==> config.mk <==
export PLATFORM = ihp-sg13g2
export DESIGN_NAME = pipeline_mem_arbiter_flat
export DESIGN_NICKNAME = d
export VERILOG_FILES = /design/src/rtl/pipeline_mem_arbiter_if.sv /design/src/rtl/pipeline_mem_arbiter.sv /design/src/flat_wrapper.sv
export SDC_FILE = /design/constraint.sdc
export NUM_CORES = 1
export LEC_CHECK = 0
export ABC_AREA = 1
export BUFFER_PORTS_ARGS = -buffer_cell sg13g2_buf_1
export CORE_MARGIN = 25
export CORE_UTILIZATION = 53
export CTS_CLUSTER_SIZE = 4
export DETAILED_ROUTE_END_ITERATION = 7
export GPL_ROUTABILITY_DRIVEN = 0
export PLACE_DENSITY_LB_ADDON = 0.05
export SYNTH_ARGS = -nofsm -noshare
export SYNTH_HDL_FRONTEND = slang
export SYNTH_SLANG_ARGS = --single-unit
==> constraint.sdc <==
create_clock -name clk -period 1.4 [get_ports clk]
set_input_delay 0.07 -clock clk [delete_from_list [all_inputs] [get_ports clk]]
set_output_delay 0.07 -clock clk [all_outputs]
set_load 0.02 [all_outputs]
==> src/rtl/pipeline_mem_arbiter_if.sv <==
// Bundle of the fetch, data and unified memory-port signals around pipeline_mem_arbiter.
// master: the pipeline stages plus the memory; slave: the arbiter itself.
interface pipeline_mem_arbiter_if #(
   parameter int unsigned ADDR_WIDTH = 32,
   parameter int unsigned DATA_WIDTH = 32
);
   logic                  flush;

   logic                  if_req;
   logic [ADDR_WIDTH-1:0] if_addr;
   logic [DATA_WIDTH-1:0] if_rdata;
   logic                  if_done;

   logic                  dm_req;
   logic                  dm_rw;
   logic                  dm_width;
   logic [ADDR_WIDTH-1:0] dm_addr;
   logic [DATA_WIDTH-1:0] dm_wdata;
   logic [DATA_WIDTH-1:0] dm_rdata;
   logic                  dm_done;

   logic                  mem_req;
   logic                  mem_rw;
   logic                  mem_width;
   logic [ADDR_WIDTH-1:0] mem_addr;
   logic [DATA_WIDTH-1:0] mem_wdata;
   logic [DATA_WIDTH-1:0] mem_rdata;
   logic                  mem_ready;

   logic                  stall_fetch;
   logic                  stall_mem;

   modport master (
      output flush,
      output if_req, if_addr,
      input  if_rdata, if_done,
      output dm_req, dm_rw, dm_width, dm_addr, dm_wdata,
      input  dm_rdata, dm_done,
      input  mem_req, mem_rw, mem_width, mem_addr, mem_wdata,
      output mem_rdata, mem_ready,
      input  stall_fetch, stall_mem
   );

   modport slave (
      input  flush,
      input  if_req, if_addr,
      output if_rdata, if_done,
      input  dm_req, dm_rw, dm_width, dm_addr, dm_wdata,
      output dm_rdata, dm_done,
      output mem_req, mem_rw, mem_width, mem_addr, mem_wdata,
      input  mem_rdata, mem_ready,
      output stall_fetch, stall_mem
   );
endinterface

==> src/rtl/pipeline_mem_arbiter.sv <==
// Arbitrates one unified memory port between instruction fetch and the data stage.
// Data has priority; a saturating starve counter forces a fetch grant after STARVE_LIMIT data grants.
module pipeline_mem_arbiter #(
   parameter int unsigned ADDR_WIDTH   = 32,
   parameter int unsigned DATA_WIDTH   = 32,
   parameter int unsigned STARVE_LIMIT = 4
) (
   input logic                  clk,
   input logic                  rst,
   pipeline_mem_arbiter_if.slave bus
);

   localparam logic [1:0] StIdle   = 2'd0;
   localparam logic [1:0] StBusyIf = 2'd1;
   localparam logic [1:0] StBusyDm = 2'd2;

   localparam logic [3:0] StarveMax = STARVE_LIMIT[3:0];

   logic [1:0]            state_q, state_d;
   logic                  mem_req_q, mem_req_d;
   logic                  mem_rw_q, mem_rw_d;
   logic                  mem_width_q, mem_width_d;
   logic [ADDR_WIDTH-1:0] mem_addr_q, mem_addr_d;
   logic [DATA_WIDTH-1:0] mem_wdata_q, mem_wdata_d;
   logic [DATA_WIDTH-1:0] if_rdata_q, if_rdata_d;
   logic [DATA_WIDTH-1:0] dm_rdata_q, dm_rdata_d;
   logic                  if_done_q, if_done_d;
   logic                  dm_done_q, dm_done_d;
   logic [3:0]            starve_q, starve_d;
   logic                  cancel_q, cancel_d;

   logic if_elig, dm_elig, starved, dm_win, if_win, in_idle;

   // A requester still holding req during its own done pulse is asking for the access just finished.
   assign if_elig = bus.if_req & ~if_done_q;
   assign dm_elig = bus.dm_req & ~dm_done_q;
   assign starved = (starve_q == StarveMax);
   assign in_idle = (state_q == StIdle);

   assign dm_win = in_idle & dm_elig & ~(if_elig & ~bus.flush & starved);
   assign if_win = in_idle & ~dm_win & if_elig & ~bus.flush;

   always_comb begin
      state_d     = state_q;
      mem_req_d   = mem_req_q;
      mem_rw_d    = mem_rw_q;
      mem_width_d = mem_width_q;
      mem_addr_d  = mem_addr_q;
      mem_wdata_d = mem_wdata_q;
      if_rdata_d  = if_rdata_q;
      dm_rdata_d  = dm_rdata_q;
      if_done_d   = 1'b0;
      dm_done_d   = 1'b0;
      cancel_d    = cancel_q;

      case (state_q)
         StIdle: begin
            cancel_d = 1'b0;
            if (dm_win) begin
               state_d     = StBusyDm;
               mem_req_d   = 1'b1;
               mem_rw_d    = bus.dm_rw;
               mem_width_d = bus.dm_width;
               mem_addr_d  = bus.dm_addr;
               mem_wdata_d = bus.dm_wdata;
            end else if (if_win) begin
               state_d     = StBusyIf;
               mem_req_d   = 1'b1;
               mem_rw_d    = 1'b0;
               mem_width_d = 1'b0;
               mem_addr_d  = bus.if_addr;
               mem_wdata_d = '0;
            end
         end
         StBusyIf: begin
            if (bus.flush) begin
               cancel_d = 1'b1;
            end
            if (bus.mem_ready) begin
               state_d   = StIdle;
               mem_req_d = 1'b0;
               cancel_d  = 1'b0;
               // A flush arriving in the completing cycle still cancels the result.
               if (!cancel_q && !bus.flush) begin
                  if_rdata_d = bus.mem_rdata;
                  if_done_d  = 1'b1;
               end
            end
         end
         StBusyDm: begin
            if (bus.mem_ready) begin
               state_d    = StIdle;
               mem_req_d  = 1'b0;
               dm_rdata_d = bus.mem_rdata;
               dm_done_d  = 1'b1;
            end
         end
         default: begin
            state_d   = StIdle;
            mem_req_d = 1'b0;
         end
      endcase
   end

   always_comb begin
      starve_d = starve_q;
      if (!bus.if_req || if_win) begin
         starve_d = 4'd0;
      end else if (dm_win && (starve_q < StarveMax)) begin
         starve_d = starve_q + 4'd1;
      end
   end

   always_ff @(posedge clk) begin
      if (rst) begin
         state_q     <= StIdle;
         mem_req_q   <= 1'b0;
         mem_rw_q    <= 1'b0;
         mem_width_q <= 1'b0;
         mem_addr_q  <= '0;
         mem_wdata_q <= '0;
         if_rdata_q  <= '0;
         dm_rdata_q  <= '0;
         if_done_q   <= 1'b0;
         dm_done_q   <= 1'b0;
         starve_q    <= 4'd0;
         cancel_q    <= 1'b0;
      end else begin
         state_q     <= state_d;
         mem_req_q   <= mem_req_d;
         mem_rw_q    <= mem_rw_d;
         mem_width_q <= mem_width_d;
         mem_addr_q  <= mem_addr_d;
         mem_wdata_q <= mem_wdata_d;
         if_rdata_q  <= if_rdata_d;
         dm_rdata_q  <= dm_rdata_d;
         if_done_q   <= if_done_d;
         dm_done_q   <= dm_done_d;
         starve_q    <= starve_d;
         cancel_q    <= cancel_d;
      end
   end

   assign bus.mem_req     = mem_req_q;
   assign bus.mem_rw      = mem_rw_q;
   assign bus.mem_width   = mem_width_q;
   assign bus.mem_addr    = mem_addr_q;
   assign bus.mem_wdata   = mem_wdata_q;
   assign bus.if_rdata    = if_rdata_q;
   assign bus.dm_rdata    = dm_rdata_q;
   assign bus.if_done     = if_done_q;
   assign bus.dm_done     = dm_done_q;

   assign bus.stall_mem   = bus.dm_req & ~dm_done_q;
   assign bus.stall_fetch = (bus.if_req & ~if_done_q) | (bus.dm_req & ~dm_done_q);

endmodule

==> src/flat_wrapper.sv <==
// flat-port wrapper written by rule: the top's interface ports become plain ports
module pipeline_mem_arbiter_flat 
#(
   parameter int unsigned ADDR_WIDTH   = 32,
   parameter int unsigned DATA_WIDTH   = 32,
   parameter int unsigned STARVE_LIMIT = 4
)
  (clk, rst, bus_flush, bus_if_req, bus_if_addr, bus_if_rdata, bus_if_done, bus_dm_req, bus_dm_rw, bus_dm_width, bus_dm_addr, bus_dm_wdata, bus_dm_rdata, bus_dm_done, bus_mem_req, bus_mem_rw, bus_mem_width, bus_mem_addr, bus_mem_wdata, bus_mem_rdata, bus_mem_ready, bus_stall_fetch, bus_stall_mem);
  pipeline_mem_arbiter_if #(.ADDR_WIDTH(ADDR_WIDTH), .DATA_WIDTH(DATA_WIDTH)) bus_i ();
  input logic clk;
  input logic rst;
  input wire logic [$bits(bus_i.flush)-1:0] bus_flush;
  input wire logic [$bits(bus_i.if_req)-1:0] bus_if_req;
  input wire logic [$bits(bus_i.if_addr)-1:0] bus_if_addr;
  output wire logic [$bits(bus_i.if_rdata)-1:0] bus_if_rdata;
  output wire logic [$bits(bus_i.if_done)-1:0] bus_if_done;
  input wire logic [$bits(bus_i.dm_req)-1:0] bus_dm_req;
  input wire logic [$bits(bus_i.dm_rw)-1:0] bus_dm_rw;
  input wire logic [$bits(bus_i.dm_width)-1:0] bus_dm_width;
  input wire logic [$bits(bus_i.dm_addr)-1:0] bus_dm_addr;
  input wire logic [$bits(bus_i.dm_wdata)-1:0] bus_dm_wdata;
  output wire logic [$bits(bus_i.dm_rdata)-1:0] bus_dm_rdata;
  output wire logic [$bits(bus_i.dm_done)-1:0] bus_dm_done;
  output wire logic [$bits(bus_i.mem_req)-1:0] bus_mem_req;
  output wire logic [$bits(bus_i.mem_rw)-1:0] bus_mem_rw;
  output wire logic [$bits(bus_i.mem_width)-1:0] bus_mem_width;
  output wire logic [$bits(bus_i.mem_addr)-1:0] bus_mem_addr;
  output wire logic [$bits(bus_i.mem_wdata)-1:0] bus_mem_wdata;
  input wire logic [$bits(bus_i.mem_rdata)-1:0] bus_mem_rdata;
  input wire logic [$bits(bus_i.mem_ready)-1:0] bus_mem_ready;
  output wire logic [$bits(bus_i.stall_fetch)-1:0] bus_stall_fetch;
  output wire logic [$bits(bus_i.stall_mem)-1:0] bus_stall_mem;
  assign bus_i.flush = bus_flush;
  assign bus_i.if_req = bus_if_req;
  assign bus_i.if_addr = bus_if_addr;
  assign bus_if_rdata = bus_i.if_rdata;
  assign bus_if_done = bus_i.if_done;
  assign bus_i.dm_req = bus_dm_req;
  assign bus_i.dm_rw = bus_dm_rw;
  assign bus_i.dm_width = bus_dm_width;
  assign bus_i.dm_addr = bus_dm_addr;
  assign bus_i.dm_wdata = bus_dm_wdata;
  assign bus_dm_rdata = bus_i.dm_rdata;
  assign bus_dm_done = bus_i.dm_done;
  assign bus_mem_req = bus_i.mem_req;
  assign bus_mem_rw = bus_i.mem_rw;
  assign bus_mem_width = bus_i.mem_width;
  assign bus_mem_addr = bus_i.mem_addr;
  assign bus_mem_wdata = bus_i.mem_wdata;
  assign bus_i.mem_rdata = bus_mem_rdata;
  assign bus_i.mem_ready = bus_mem_ready;
  assign bus_stall_fetch = bus_i.stall_fetch;
  assign bus_stall_mem = bus_i.stall_mem;
  pipeline_mem_arbiter #(.ADDR_WIDTH(ADDR_WIDTH), .DATA_WIDTH(DATA_WIDTH), .STARVE_LIMIT(STARVE_LIMIT)) u_core (.clk(clk), .rst(rst), .bus(bus_i));
endmodule
==> results.md <==
Finish:
- After routing the design area is 0.0189 mm2.
- The antenna diode instance count is 0.
- Of the cells placed in the final design, the portion with a size suffix greater than 1 is 0.0677.
- The core occupancy in the finished layout is 0.845.
- The final net count is 1,558.
- Compared with the post-synthesis result, the final layout area differs by 53.6%.
- Excluding fillers, the count of instances in the completed layout stands at 1,432.

Route:
- The routed length per instance is 25.5 um.
- In the routed design, unresolved DRC markers number 0.
- The count of nets left with antenna violations once routing finished came out at 0.
- For this block, the initial DRC count from the detailed router was between 400 and 500.
- The routed via count is 7,283.
- The number of detailed-route iterations in the first pass is 4.
- Dividing the detail-routed via count by the number of cells gives 5.09.
- The total wire length is 36,500 um.

Die:
- The die area is around 0.041 mm2.
- The floorplan has 39 rows.
- For this configuration, the core starts out at a cell density of 0.550.
- The placeable core region is 0.0224 mm2.
- The flow inserted 0 tap cells.
- During I/O placement, the number of pins put on the boundary was around 270.
- The chip height is 202 um.
- The chip width is ~200 um.

Run status:
- The flow ran to the end, but the final reports show violations.
- The checks that failed: hold timing, fanout limit.

GRT:
- The initial antenna violation count is 0.
- The number of global-route vias before repair came to just over 7,000.
- The wire length of the first global-routing pass is ~54,000 um.
- The combined global-route utilization of all metal layers is 0.115.
- Entering global routing, the biggest net connects 17 pins.
- The global route total overflow is 0.

Synthesis:
- Averaged over all synthesized cells, the footprint is around 15 um2.
- The sequential area share after synthesis is 0.558.
- The number of warnings issued by yosys is 1.
- The post-synthesis compound-gate area fraction is 0.127.
- The combined area of all synthesized cells is 0.0123 mm2.
- The post-synthesis share of cell area spent on xor and xnor gates is 0.00118.
- Of the total synthesized cell area, the portion taken by AND, OR, NAND and NOR gates is 0.201.
- The flop and latch count out of synthesis is 140.
- The dominant combinational cell family by area after synthesis is simple AND/OR/NAND/NOR gates.
- In the synthesized netlist, the number of instances is 801.
- Measured against the total synthesized area, the mux share comes to 0.
- The distinct cell type count of the synthesized netlist is 22.

Clocking:
- The number of clock sinks seen by CTS is 140.
- The maximum number of buffers from clock root to sink is 3.
- The clock latency reported for the late side of the worst-skew pair is 370 ps.
- The TritonCTS clock tree is done.
- The root buffer cell chosen for the clock tree is buf_8.
- The clock edge transition at the registers on the reported setup and hold paths is 20 ps.
- Counting the buffers created by CTS gives just under 50.
- CTS built an H-tree with a depth of 5.

Power and ir drop:
- The leakage power summed over all cells is 383 nW.
- The maximum VDD drop is 19.7 mV.
- The power per cell area is 644 mW/mm2.

Timing:
- The worst hold slack across all endpoints is -1.16 ps.
- The transition time at the pin with the least slew margin is between 200 and 300 ps.
- The top achievable clock speed is 746 MHz.
- The number of hold violations in the final report is 2.
- The count of final max-slew check failures is 0.
- Of the available clock period, the critical path in the final layout requires 0.957.
- Setup violations remaining at the end of the flow were counted as 0.
- The worst slew slack as a fraction of its limit is 0.899.
- The max-fanout violation count is 1.
- The least setup slack across all paths after layout is 59.9 ps.
- The clock period could shrink to around 1300 ps.
- The final setup skew is 9.02 ps.

Worst setup path:
- The endpoint class of the critical path is a flop.
- STA puts the critical path data required time at 1650 ps.
- In this run the worst path has a maximum fanout of 7.
- The critical path startpoint category is a flop.
- The signal arrival time at the worst endpoint is 1590 ps.
- The critical path is of the reg2reg type.
- In this design, the stage delay of the slowest critical-path cell is 380 ps.
- The worst-path cell with the longest stage delay is dlygate4sd3_1.
- The critical path goes through inv_2, nand2_2, inv_2, nand2_2, nand2b_2, buf_8, nand2_1, nand2_1, dlygate4sd3_1, nor2_1, nor2_1.

Place:
- Once placement completed, the tool counted placed cells totaling 1,244.
- The area after detailed placement is 0.0152 mm2.
- Detailed placement ended at an HPWL of 24,400 um.
- The number of input and output port buffers inserted is 270.
- The worst-case setup slack after placement is 111 ps.

Job:
- The tool flagged a number of max-cap violations equal to 0.

Hold path:
- The class of the tightest hold or removal check is in2reg.
[where the power goes]
part | internal (mW) | switching (mW) | total, mW
clock network | 3.41 | 1.45 | 4.86
logic | 0.604 | 0.850 | 1.45
registers | 5.76 | 0.0876 | 5.85
total | 9.77 | 2.39 | 12.2
[cell families after synthesis]
| kind of cell | Yosys count |
|---|---|
| AO/OA/AOI/OAI | 172 |
| XOR/XNOR | 1 |
| buffers and inverters | 161 |
| flip-flops | 140 |
| other | 1 |
| AND/OR/NAND/NOR | 326 |
[flip-flops by register name, summed over array words and instances, names as in the netlist]
signal	flops
u_core.bus.dm_done	1
u_core.bus.dm_rdata	32
u_core.bus.if_done	1
u_core.bus.if_rdata	32
u_core.bus.mem_addr	32
u_core.bus.mem_req	1
u_core.bus.mem_rw	1
u_core.bus.mem_wdata	32
u_core.bus.mem_width	1
u_core.cancel_q	1
u_core.starve_q	4
u_core.state_q	2
[synth_stat cells]
master,count,share of area
nor3_1,2,0.0015
inv_1,105,0.046
nand2_2,8,0.0071
inv_2,3,0.0018
nor2_1,60,0.035
inv_4,1,0.00089
buf_1,14,0.0083
nor3_2,1,0.0013
tiehi,1,0.00059
buf_2,9,0.0066
buf_8,18,0.035
buf_4,11,0.013
a21oi_2,1,0.0012
o21ai_1,67,0.049
nor2_2,14,0.012
nand3_1,5,0.0037
nand2b_1,3,0.0022
nand4_1,1,0.00089
a21oi_1,104,0.077
xnor2_1,1,0.0012
nand2_1,232,0.14
dfrbpq_1,140,0.56
[cells in the final DEF (no fill, tap or decap), types with 2 or more instances in the layout]
cell / Yosys / final
a21oi_1: 104 / 104
buf_1: 14 / 346
buf_16: 0 / 16
buf_2: 9 / 4
buf_4: 11 / 3
buf_8: 18 / 40
dfrbpq_1: 140 / 138
dfrbpq_2: 0 / 2
dlygate4sd3_1: 0 / 123
inv_1: 105 / 117
inv_2: 3 / 3
nand2_1: 232 / 229
nand2_2: 8 / 11
nand2b_1: 3 / 2
nand3_1: 5 / 5
nor2_1: 60 / 60
nor2_2: 14 / 14
nor3_1: 2 / 2
o21ai_1: 67 / 67
tiehi: 1 / 140
[worst paths after layout]
path	to	cells past startpoint	slack, ps	start
worst max-delay path	u_core.bus.mem_addr[12]$_SDFFE_PP0P_	11	60	u_core.bus.dm_done$_SDFF_PP0_
worst min register to register	u_core.bus.dm_rdata[14]$_SDFFE_PP0P_	2	280	u_core.bus.dm_rdata[14]$_SDFFE_PP0P_
worst max register to register	u_core.bus.mem_addr[12]$_SDFFE_PP0P_	11	60	u_core.bus.dm_done$_SDFF_PP0_
worst min-delay path	u_core.bus.mem_addr[11]$_SDFFE_PP0P_	5	-1	bus_if_addr[11]
[metrics by stage]
stage / power, mW / hold slack (ps) / setup TNS (ps)
finish: 12.2 / -1.16 / 0
floorplan: 6.66 / 184 / 0
CTS: 12.1 / 3.27 / 0
global placement: 7.02 / 243 / 0
detailed placement: 7.04 / 248 / 0
global route: 12.5 / 12.7 / -1.72
[repair_timing]
| item | in CTS | in global routing |
|---|---|---|
| hold buffers | 124 | 0 |
| setup buffers | 0 | 4 |
| gates resized for setup | 0 | 7 |
| endpoints found under the hold margin | 128 | 0 |
| endpoints found under the setup margin | 0 | 6 |
[critical path, delay by kind of cell (launching register included)]
kind,cells,cell delay [ps]
buffers and inverters,4,540
flip-flops,1,180
AND/OR/NAND/NOR,7,480
[cell type report]
class / count / area [um2]
fill: 792 / 3470
tie: 140 / 1020
sequential: 140 / 6860
clock buffer: 49 / 1500
multi-input combinational: 499 / 4070
timing repair buffer: 483 / 4760
clock inverter: 12 / 65.3
inverter: 109 / 604
[metal layers]
metal	part of all wire	vias up	wire [um]	GRT usage
Metal1	-	3706	-	-
Metal2	0.55	3337	20100	0.304
Metal3	0.41	236	15100	0.169
Metal4	0.036	4	1320	0.00285
Metal5	0.00060	-	22	0
Power figures use the tool's default switching activity.
